**config.mk**
```make
export PLATFORM = asap7
export DESIGN_NAME = flow_slot_fifo
export DESIGN_NICKNAME = d
export VERILOG_FILES = /design/src/rtl/flow_slot_fifo.sv
export SDC_FILE = /design/constraint.sdc
export NUM_CORES = 1
export LEC_CHECK = 0
export BUFFER_PORTS_ARGS = -buffer_cell BUFx2_ASAP7_75t_R
export CORE_MARGIN = 2
export CORE_UTILIZATION = 62
export CORNER = TC
export CTS_BUF_LIST = BUFx4_ASAP7_75t_R
export DETAILED_ROUTE_END_ITERATION = 7
export PLACE_DENSITY = 0.83
export SLEW_MARGIN = 10
export SYNTH_ARGS = -nofsm -noshare
export SYNTH_HDL_FRONTEND = slang
export SYNTH_SLANG_ARGS = --single-unit
```
**constraint.sdc**
```tcl
# times in ps, capacitances in fF
create_clock -name clk -period 730 [get_ports clk]
set_input_delay 73 -clock clk [delete_from_list [all_inputs] [get_ports clk]]
set_output_delay 73 -clock clk [all_outputs]
set_load 2 [all_outputs]
```
**src/rtl/flow_slot_fifo.sv**
```systemverilog
// Per-flow slot-ID FIFO for the CCI-P transmit path: registered outputs, one-cycle pop
// latency, and a one-cycle error pulse for each push dropped on overflow.
module flow_slot_fifo #(
   parameter int DATA_WIDTH = 8,
   parameter int LOG_DEPTH  = 3
) (
   input  logic                  clk,
   input  logic                  reset,
   input  logic                  push_en,
   input  logic [DATA_WIDTH-1:0] push_data,
   input  logic                  pop_enable,
   output logic                  pop_valid,
   output logic [DATA_WIDTH-1:0] pop_data,
   output logic [LOG_DEPTH-1:0]  pop_dw,
   output logic                  error
);

   localparam int DEPTH = 2 ** LOG_DEPTH;

   logic [DATA_WIDTH-1:0] mem_q [DEPTH];
   logic [LOG_DEPTH-1:0]  wp_q, wp_d;
   logic [LOG_DEPTH-1:0]  rp_q, rp_d;
   logic [LOG_DEPTH-1:0]  cnt_q, cnt_d;
   logic                  pop_valid_q, pop_valid_d;
   logic [DATA_WIDTH-1:0] pop_data_q, pop_data_d;
   logic                  error_q, error_d;

   logic full, empty, pop_acc, push_acc;

   // One slot is always left unused, so the count never needs more than LOG_DEPTH bits.
   assign full     = (cnt_q == LOG_DEPTH'(DEPTH - 1));
   assign empty    = (cnt_q == '0);
   assign pop_acc  = pop_enable && !empty;
   assign push_acc = push_en && (!full || pop_acc);

   // NOTE: every variable gets a default at the top of always_comb so no path can infer a latch.
   always_comb begin
      wp_d        = wp_q;
      rp_d        = rp_q;
      cnt_d       = cnt_q;
      pop_valid_d = pop_acc;
      pop_data_d  = pop_data_q;
      error_d     = push_en && !push_acc;
      if (push_acc) wp_d = wp_q + LOG_DEPTH'(1);
      if (pop_acc) begin
         rp_d       = rp_q + LOG_DEPTH'(1);
         pop_data_d = mem_q[rp_q];
      end
      if (push_acc && !pop_acc)      cnt_d = cnt_q + LOG_DEPTH'(1);
      else if (pop_acc && !push_acc) cnt_d = cnt_q - LOG_DEPTH'(1);
   end

   // NOTE: sequential state uses non-blocking assignments so every register samples pre-edge values.
   always_ff @(posedge clk or posedge reset) begin
      if (reset) begin
         wp_q        <= '0;
         rp_q        <= '0;
         cnt_q       <= '0;
         pop_valid_q <= 1'b0;
         pop_data_q  <= '0;
         error_q     <= 1'b0;
      end else begin
         wp_q        <= wp_d;
         rp_q        <= rp_d;
         cnt_q       <= cnt_d;
         pop_valid_q <= pop_valid_d;
         pop_data_q  <= pop_data_d;
         error_q     <= error_d;
      end
   end

   // NOTE: the storage array is deliberately not reset; the pointers and count decide what is valid.
   always_ff @(posedge clk) begin
      if (push_acc) mem_q[wp_q] <= push_data;
   end

   assign pop_valid = pop_valid_q;
   assign pop_data  = pop_data_q;
   assign pop_dw    = cnt_q;
   assign error     = error_q;

endmodule

```
==> results of run 1 <==
[report_power, final]
part / total, mW / internal, mW / switching [mW]
Clock: 0.0735 / 0.0275 / 0.0459
Combinational: 0.311 / 0.167 / 0.144
Sequential: 0.323 / 0.258 / 0.0658
Total: 0.708 / 0.452 / 0.256
[cell usage in the layout (no fill, tap or decap), drive strengths merged, types with 8 or more instances in the layout]
master	synthesis	layout
AO21	67	67
AO33	16	16
BUF	27	35
DFFASRHQN	19	19
DFFHQN	64	64
INV	22	28
NAND2	72	72
NOR2	71	71
OA31	8	8
TIEHI	1	19
[metal layers]
layer	wire [um]	part of all wire	vias to the layer above	global-route usage
M3	433	0.46	184	0.119
M5	31	0.033	0	0.0203
M6	0	0	0	0
M7	0	0	-	0
M2	383	0.41	1942	0.155
M4	96	0.10	27	0.0164
M1	-	-	1392	-
[flip-flops by register name, indices dropped and copies added (netlist names)]
name / count
pop_dw: 3
wp_q: 3
mem_q: 64
error: 1
rp_q: 3
pop_data: 8
pop_valid: 1
[final timing paths]
| kind | start | end | depth (start not counted) |
|---|---|---|---|
| worst max register to register | pop_dw[1] | mem_q[3][4] | 4 |
| min in group asynchronous | reset | pop_dw[1] | 2 |
| max in group asynchronous | reset | rp_q[0] | 2 |
| worst min-delay path | push_data[2] | mem_q[3][2] | 2 |
| worst max-delay path | pop_dw[1] | mem_q[3][4] | 4 |
| worst min register to register | pop_dw[0] | pop_dw[2] | 1 |
[through the flow]
step	power (mW)	setup slack [ps]	instance area, sq um
floorplan	0.614	464	58.6
global placement	0.635	428	59.8
detailed placement	0.640	425	59.8
CTS	0.709	432	61.3
global route	0.733	417	61.3
finish	0.708	428	61.3
[area by class of cell]
type | instances | area (sq um) | area share
timing repair buffer | 25 | 1.84 | 0.0300
multi-input combinational | 271 | 28.3 | 0.462
inverter | 22 | 0.977 | 0.0159
sequential | 83 | 25.9 | 0.422
tie | 19 | 0.831 | 0.0136
clock inverter | 6 | 0.408 | 0.00667
tap | 70 | 2.04 | 0.0333
clock buffer | 10 | 1.02 | 0.0167
[Yosys cell counts (2+ instances only)]
cell type,number
AO21x2,48
NAND2x1,72
BUFx6f,9
AO33x2,16
AO21x1,19
OR3x1,6
AND4x1,3
AND5x2,6
NOR2x1,71
OA31x2,8
BUFx3,5
INVx1,22
BUFx2,13
DFFHQNx1,64
OR2x2,2
AND2x2,4
AND3x1,4
XNOR2x2,4
AOI21x1,2
DFFASRHQNx1,19
[worst max-delay path: cells and delay by family, from the launching register on]
family / cells / cell delay, ps
compound gates: 1 / 20
flops: 1 / 89
simple gates: 3 / 172
[cell families (layout without fill, tap and decap cells)]
group / Yosys count / count (layout) / synth area share
compound gates: 97 / 97 / 0.197
other cells: 1 / 19 / 0.000756
flops: 83 / 83 / 0.447
xor+xnor: 5 / 5 / 0.0139
simple gates: 169 / 169 / 0.278
buf+inv: 49 / 63 / 0.0633
==> impl_metrics.toml, run 1 <==
[floorplanning]
io_pins = 25
start_util = 0.640
rows = 35
fp.dieArea_sq_um = 187
core_region_area_sq_um = 90.3
chipHeight_um = 13.7
die_w_um = 13.7

[route]
via_count = 3545
drtPass1Iterations = 4
ant_nets = 0
routed_via_density = 7.01
drt-total-wl_um = 945
first_iter_violations = 119
post_drt_wl_per_cell_um = 1.87
drcViolationCount = 0

[cells_and_area]
drive_above_1_share = 0.305
fill_cells = 476
area_growth_syn_to_layout_pct = 5.90
finalNetCount = 443
finish.utilization = 0.678
diodes = 0
fin_cells = 506

[clock_tree]
clock_path_buffers = 2
cts_root_buf = "BUFx4"
cts_resized = 0
cts_inserted_buffers = 9
htreeDepth = 3
worstSkewPairLatency_ps = 63
cts_tree = "built"
clk_pin_slew_ps = 26
cts_setup_buffers = 0
clock-sinks = 83
cts_hold_buf = 0

[place]
placedCellCount = 490
place_congestion = 0.566
portBuffers = 24
hpwl_um = 648

[worst_setup_path]
cpPeakStageDelay_ps = 89
crit_path_start_kind = "register"
path_max_fanout = 16
critical_path_class = "reg -> reg"
arrival_ps = 354
r2r_slack_ps = 428
path_cells = "OR4x2, AND4x1, NOR2x1, AO21x1"
critPathRequiredTime_ps = 781
end_kind = "register"
critical_path.slowest_cell = "DFFASRHQNx1"

[synthesis]
ys_warn_count = 1
synth_area_leader_cell = "DFFHQNx1"
synthCells = 404
synth_top_area_frac = 0.323
synthTopCellsByArea = "DFFHQNx1, DFFASRHQNx1, NAND2x1"
synth-seq-cells = 83
mappedNetlistArea_sq_um = 57.8
synthArstFlopShare = 0.229
ys.flop_type = "DFFHQNx1"
ys_types = 27
ys_seq_area_frac = 0.447
synth_area_per_cell_sq_um = 0.143

[sta]
relSlewSlack = 0.424
finalSetupViolations = 0
slew_violations = 0
fmax_mhz = 3310
finClkSkew_ps = 3.92
rsz0062_at_grt = "false"
finalHoldViolations = 0
min_period_ps = 302
hold_slack_ps = 40.0
fin_setup_tns_ps = 0
min_period_over_period = 0.414
worst_pin_slew_ps = 184

[grt]
grt_start_max_net_pins = 34
track_usage = 0.0635
grt_pass1_vias = 3218
grt-ovfl-total = 0
grt_pass1_wl_mm = 1.53

[worst_hold_path]
min_path_type = "in -> reg"

[power_and_ir_drop]
peakVddDrop_v = 0.00314
powerDensity_mw_per_mm2 = 11600
power_leakage_nw = 41.8

[status]
status = "complete, no violations"

[run]
maxCapViolations = 0
(Power assumes the default switching activity.)
==> inputs of run 2 (changes only) <==
Settings changed: ABC_AREA from default to 1, PLACE_DENSITY 0.83 to 0.82.
Clock period 730 ps to 303 ps, I/O delays scaled along.
==> run 2 against run 1 <==
Compared with the run above:
- sequential share of layout area shrank 6.5 points
- synthesized cell count rose by 32%
- fmax rose by 5.1%
- worst setup slack worse by 410 ps
- via count rose by 23%
- critical path type unchanged
==> impl_metrics.toml, run 2 <==
[sta]
fmax_mhz = 3480
hold_slack_ps = 1.01
worst_pin_slew_ps = 169
finalSetupViolations = 0
rsz0062_at_grt = "false"
slew_violations = 0
finalHoldViolations = 0
relSlewSlack = 0.473
min_period_ps = 288
min_period_over_period = 0.949
finClkSkew_ps = 5.13
fin_setup_tns_ps = 0

[worst_setup_path]
end_kind = "register"
arrival_ps = 339
r2r_slack_ps = 15
crit_path_start_kind = "register"
critPathRequiredTime_ps = 355
path_max_fanout = 32
critical_path_class = "reg -> reg"
worst_r2r_path_depth = 6
r2r_end = "mem_q[0][7]"
reg2reg_from = "pop_dw[0]"

[synthesis]
ys_warn_count = 1
synthTopCellsByArea = "DFFHQNx1, NOR2x1, DFFASRHQNx1"
synth.top_cells.by_count = "NOR2x1, INVx1, DFFHQNx1, AOI21x1, OAI21x1"
synth_area_per_cell_sq_um = 0.126
ys_types = 28
synthArstFlopShare = 0.229
synth_area_leader_cell = "DFFHQNx1"
ys_seq_area_frac = 0.383
synth_most_common_cell = "NOR2x1"
synth-seq-cells = 83
synth_top_area_frac = 0.276
ys.flop_type = "DFFHQNx1"
synthCells = 534
mappedNetlistArea_sq_um = 67.5

[clock_tree]
worstSkewPairLatency_ps = 66
cts_root_buf = "BUFx4"
clk_pin_slew_ps = 27
clock-sinks = 83
cts_inserted_buffers = 9
htreeDepth = 3
cts_resized = 0
clock_path_buffers = 2
cts_tree = "built"

[cells_and_area]
layout_common_cells = "NOR2x1, INVx1, DFFHQNx1, AOI21x1, OAI21x1"
fill_cells = 569
top_register = "mem_q"
diodes = 0
largest_register_ff_count = 64
area_growth_syn_to_layout_pct = 7.15
drive_above_1_share = 0.205
fin_area_sq_um = 72.4
final_common_cell = "NOR2x1"
fin_cells = 653
finalNetCount = 584

[route]
drt-total-wl_mm = 1.28
wl_m2_um = 491
drcViolationCount = 0
post_drt_wl_per_cell_um = 1.95
via_count = 4349
routed_via_density = 6.66
ant_nets = 0
wl_m3_um = 611
route.m4.wl_um = 120
drtPass1Iterations = 4
first_iter_violations = 89

[place]
place_congestion = 0.605
hpwl_um = 938
portBuffers = 24
placedCellCount = 632
placed_cell_area_sq_um = 70.5

[floorplanning]
fp.dieArea_sq_um = 208
die_w_um = 14.4
io_pins = 25
chipHeight_um = 14.4
start_util = 0.635
rows = 38
core_region_area_sq_um = 106

[power_and_ir_drop]
powerDensity_mw_per_mm2 = 26700
power_mw = 1.93
power_leakage_nw = 49.5
peakVddDrop_v = 0.0125

[grt]
grt_pass1_vias = 4044
grt_start_max_net_pins = 33
track_usage = 0.0757
grt_pass1_wl_mm = 2.04
grt-ovfl-total = 0

[run]
maxCapViolations = 0

[status]
status = "complete, no violations"

[worst_hold_path]
min_path_type = "in -> async"
-- run 2: layout make-up --
| type | instances | area (sq um) | area share |
|---|---|---|---|
| clock inverters | 7 | 0.539 | 0.00746 |
| flip-flops and latches | 83 | 25.9 | 0.357 |
| repair buffers | 45 | 3.69 | 0.0510 |
| multi-input cells | 340 | 35.0 | 0.483 |
| tie cells | 19 | 0.831 | 0.0115 |
| well taps | 76 | 2.22 | 0.0306 |
| clock buffers | 9 | 0.919 | 0.0127 |
| inverters | 74 | 3.34 | 0.0461 |
-- run 2: worst max-delay path by stage --
stage / startpoint / end / cells past startpoint
final: pop_dw[0] / mem_q[0][7] / 6
after global routing: pop_dw[0] / mem_q[0][1] / 6
after CTS: pop_dw[0] / mem_q[0][2] / 6
after detailed placement: pop_dw[0] / mem_q[6][2] / 6
after global placement: pop_dw[2] / mem_q[0][0] / 6
after floorplan: wp_q[2] / mem_q[2][0] / 5
-- run 2: metal layers --
metal / vias up / track usage / share of wire
M7: - / 0 / 0
M6: 0 / 0 / 0
M5: 0 / 0.0279 / 0.041
M4: 44 / 0.0209 / 0.094
M3: 240 / 0.149 / 0.48
M2: 2339 / 0.172 / 0.38
M1: 1726 / - / -
-- run 2: critical path, stage by stage, from the launching register on --
cell and delay (ps):
DFFASRHQNx1 82, NOR2x2 26, AOI21x1 18, BUFx6f 35
AND2x4 60, AOI21x1 21, NOR2x1 14
-- run 2: power by group --
part	internal [mW]	switching, mW	total (mW)
logic	0.403	0.621	1.02
clock network	0.0632	0.118	0.182
registers	0.616	0.109	0.725
total	1.08	0.848	1.93
-- run 2: logic make-up (layout without fill, tap and decap cells) --
kind of cell | Yosys count | in the layout | share of synthesized area
and+or+nand+nor | 190 | 190 | 0.262
buffers and inverters | 110 | 135 | 0.0987
AOI/OAI and AO/OA | 142 | 142 | 0.237
xor gates and xnor gates | 8 | 8 | 0.0192
other | 1 | 19 | 0.000648
DFF | 83 | 83 | 0.383
-- run 2: timing repair --
action | in CTS | in global routing
setup buffers | 0 | 0
hold endpoints to repair | 2 | 1
hold buffers | 4 | 1
-- run 2: stage by stage --
step	utilization	worst slack (ps)
after floorplan	-	57.0
after global placement	0.663	26.8
after detailed placement	0.663	23.4
after CTS	0.680	22.4
after global routing	0.680	3.73
final	0.680	15.3
==> inputs of run 3 (changes only) <==
Clock period 303 ps to 360 ps, I/O delays scaled along.
==> run 3 against run 2 <==
Compared with the run above:
- fmax decreased by 5.2%
- clock-buffer cell count up 2
- combinational power decreased by 17%
- die area stayed put
- critical endpoint is now mem_q[6][5]
==> impl_metrics.toml, run 3 (synthesized netlist as in run 2, its figures left out) <==
[status]
status = "complete, no violations"

[clock_tree]
clock_path_buffers = 2
worstSkewPairLatency_ps = 64
cts_resized = 0
clock-sinks = 83
htreeDepth = 3
clk_pin_slew_ps = 24
cts_root_buf = "BUFx4"
cts_tree = "built"
cts_inserted_buffers = 9

[cells_and_area]
top_register = "mem_q"
final_common_cell = "NOR2x1"
layout_common_cells = "NOR2x1, INVx1, DFFHQNx1, AOI21x1, OAI21x1"
area_growth_syn_to_layout_pct = 5.57
largest_register_ff_count = 64
fin_cells = 642
diodes = 0
finalNetCount = 573
drive_above_1_share = 0.189

[power_and_ir_drop]
p_comb_frac = 0.529
power_leakage_nw = 48.0
power_mw = 1.60
p_int_mw = 0.901
powerDensity_mw_per_mm2 = 22400
power_switching_mw = 0.699
p_clk_frac = 0.093
peakVddDrop_v = 0.00992
share_seq_of_total_power = 0.378
swShare = 0.437

[worst_setup_path]
path_cells = "NOR2x2, AOI21x1, BUFx6f, NAND3x1, NOR2x1, NOR2x1"
cpPeakStageDelay_ps = 84
end_kind = "register"
path_common_cell = "NOR2x1"
critPathRequiredTime_ps = 411
crit_path_start_kind = "register"
critical_path.slowest_cell = "DFFASRHQNx1"
path_max_fanout = 24
critical_path_class = "reg -> reg"
arrival_ps = 355

[sta]
rsz0062_at_grt = "false"
slew_violations = 0
min_period_over_period = 0.843
fmax_mhz = 3290
min_period_ps = 304
worst_pin_slew_ps = 166
setup_ws_ps = 56.5
fin_setup_tns_ps = 0
finalSetupViolations = 0
finalHoldViolations = 0
relSlewSlack = 0.482
finClkSkew_ps = 4.50

[grt]
grt-ovfl-total = 0
grt_start_max_net_pins = 33
use_m3 = 0.146
grt_pass1_vias = 3997
grt.m2_usage = 0.178
grt-busiest-layer = "M2"
grt_pass1_wl_mm = 2.01
track_usage = 0.0743
use_m4 = 0.0196

[route]
drt-total-wl_mm = 1.25
post_drt_wl_per_cell_um = 1.94
routed_via_density = 6.57
first_iter_violations = 101
via_count = 4217
drtPass1Iterations = 4
ant_nets = 0
drcViolationCount = 0

[place]
portBuffers = 24
dp_slack_ps = 62.5
place_congestion = 0.607
placedCellCount = 625
hpwl_um = 914

[worst_hold_path]
min_path_type = "in -> reg"

[floorplanning]
chipHeight_um = 14.4
die_w_um = 14.4
rows = 38
start_util = 0.635
io_pins = 25
fp.dieArea_sq_um = 208
core_region_area_sq_um = 106

[run]
maxCapViolations = 0
[run 3: worst max-delay path, delay by kind of cell (launching register included)]
kind,cells,cell delay [ps]
DFF,1,84
AOI/OAI and AO/OA,1,33
and+or+nand+nor,4,123
buffers and inverters,1,40
[run 3: final cells by class]
cell class	instances	area [sq um]
Sequential cell	83	25.9
Clock buffer	11	1.12
Timing Repair Buffer	34	2.67
Tap cell	76	2.22
Inverter	74	3.34
Multi-Input combinational cell	340	35.0
Fill cell	560	35.1
Clock inverter	5	0.292
Tie cell	19	0.831
[run 3: through the flow]
stage	utilization	hold slack, ps	area, sq um
6_report	0.670	3.83	71.3
5_1_grt	0.670	1.73	71.3
4_1_cts	0.670	3.02	71.3
3_5_place_dp	0.656	61.1	69.8
3_3_place_gp	0.656	62.2	69.8
2_1_floorplan	-	39.0	68.3
[run 3: routing by layer]
layer | up-vias | share of wire | wire length, um
M7 | - | 0 | 0
M6 | 0 | 0 | 0
M5 | 0 | 0.022 | 28
M4 | 29 | 0.089 | 111
M3 | 205 | 0.48 | 601
M2 | 2280 | 0.41 | 505
M1 | 1703 | - | -
[run 3: final timing paths]
path | from | end | slack [ps] | cells after the start
min in group asynchronous | reset | rp_q[2] | 9 | 2
max reg2reg | pop_dw[1] | mem_q[6][5] | 56 | 6
max in group asynchronous | reset | wp_q[2] | 320 | 2
min | pop_enable | pop_dw[2] | 4 | 3
min reg2reg | mem_q[6][2] | mem_q[6][2] | 63 | 3
max | pop_dw[1] | mem_q[6][5] | 56 | 6
[run 3: what timing repair did]
item,CTS,global route
endpoints found under the hold margin,1,0
hold buffers,1,0
setup buffers,0,0
[run 3: power groups by stage]
| stage | Clock, mW | Combinational, mW | Sequential, mW |
|---|---|---|---|
| after global routing | 0.158 | 0.892 | 0.613 |
| after floorplan | 0 | 0.779 | 0.601 |
| after detailed placement | 0 | 0.846 | 0.617 |
| after global placement | 0 | 0.834 | 0.614 |
| final | 0.149 | 0.846 | 0.605 |
| after CTS | 0.150 | 0.849 | 0.604 |
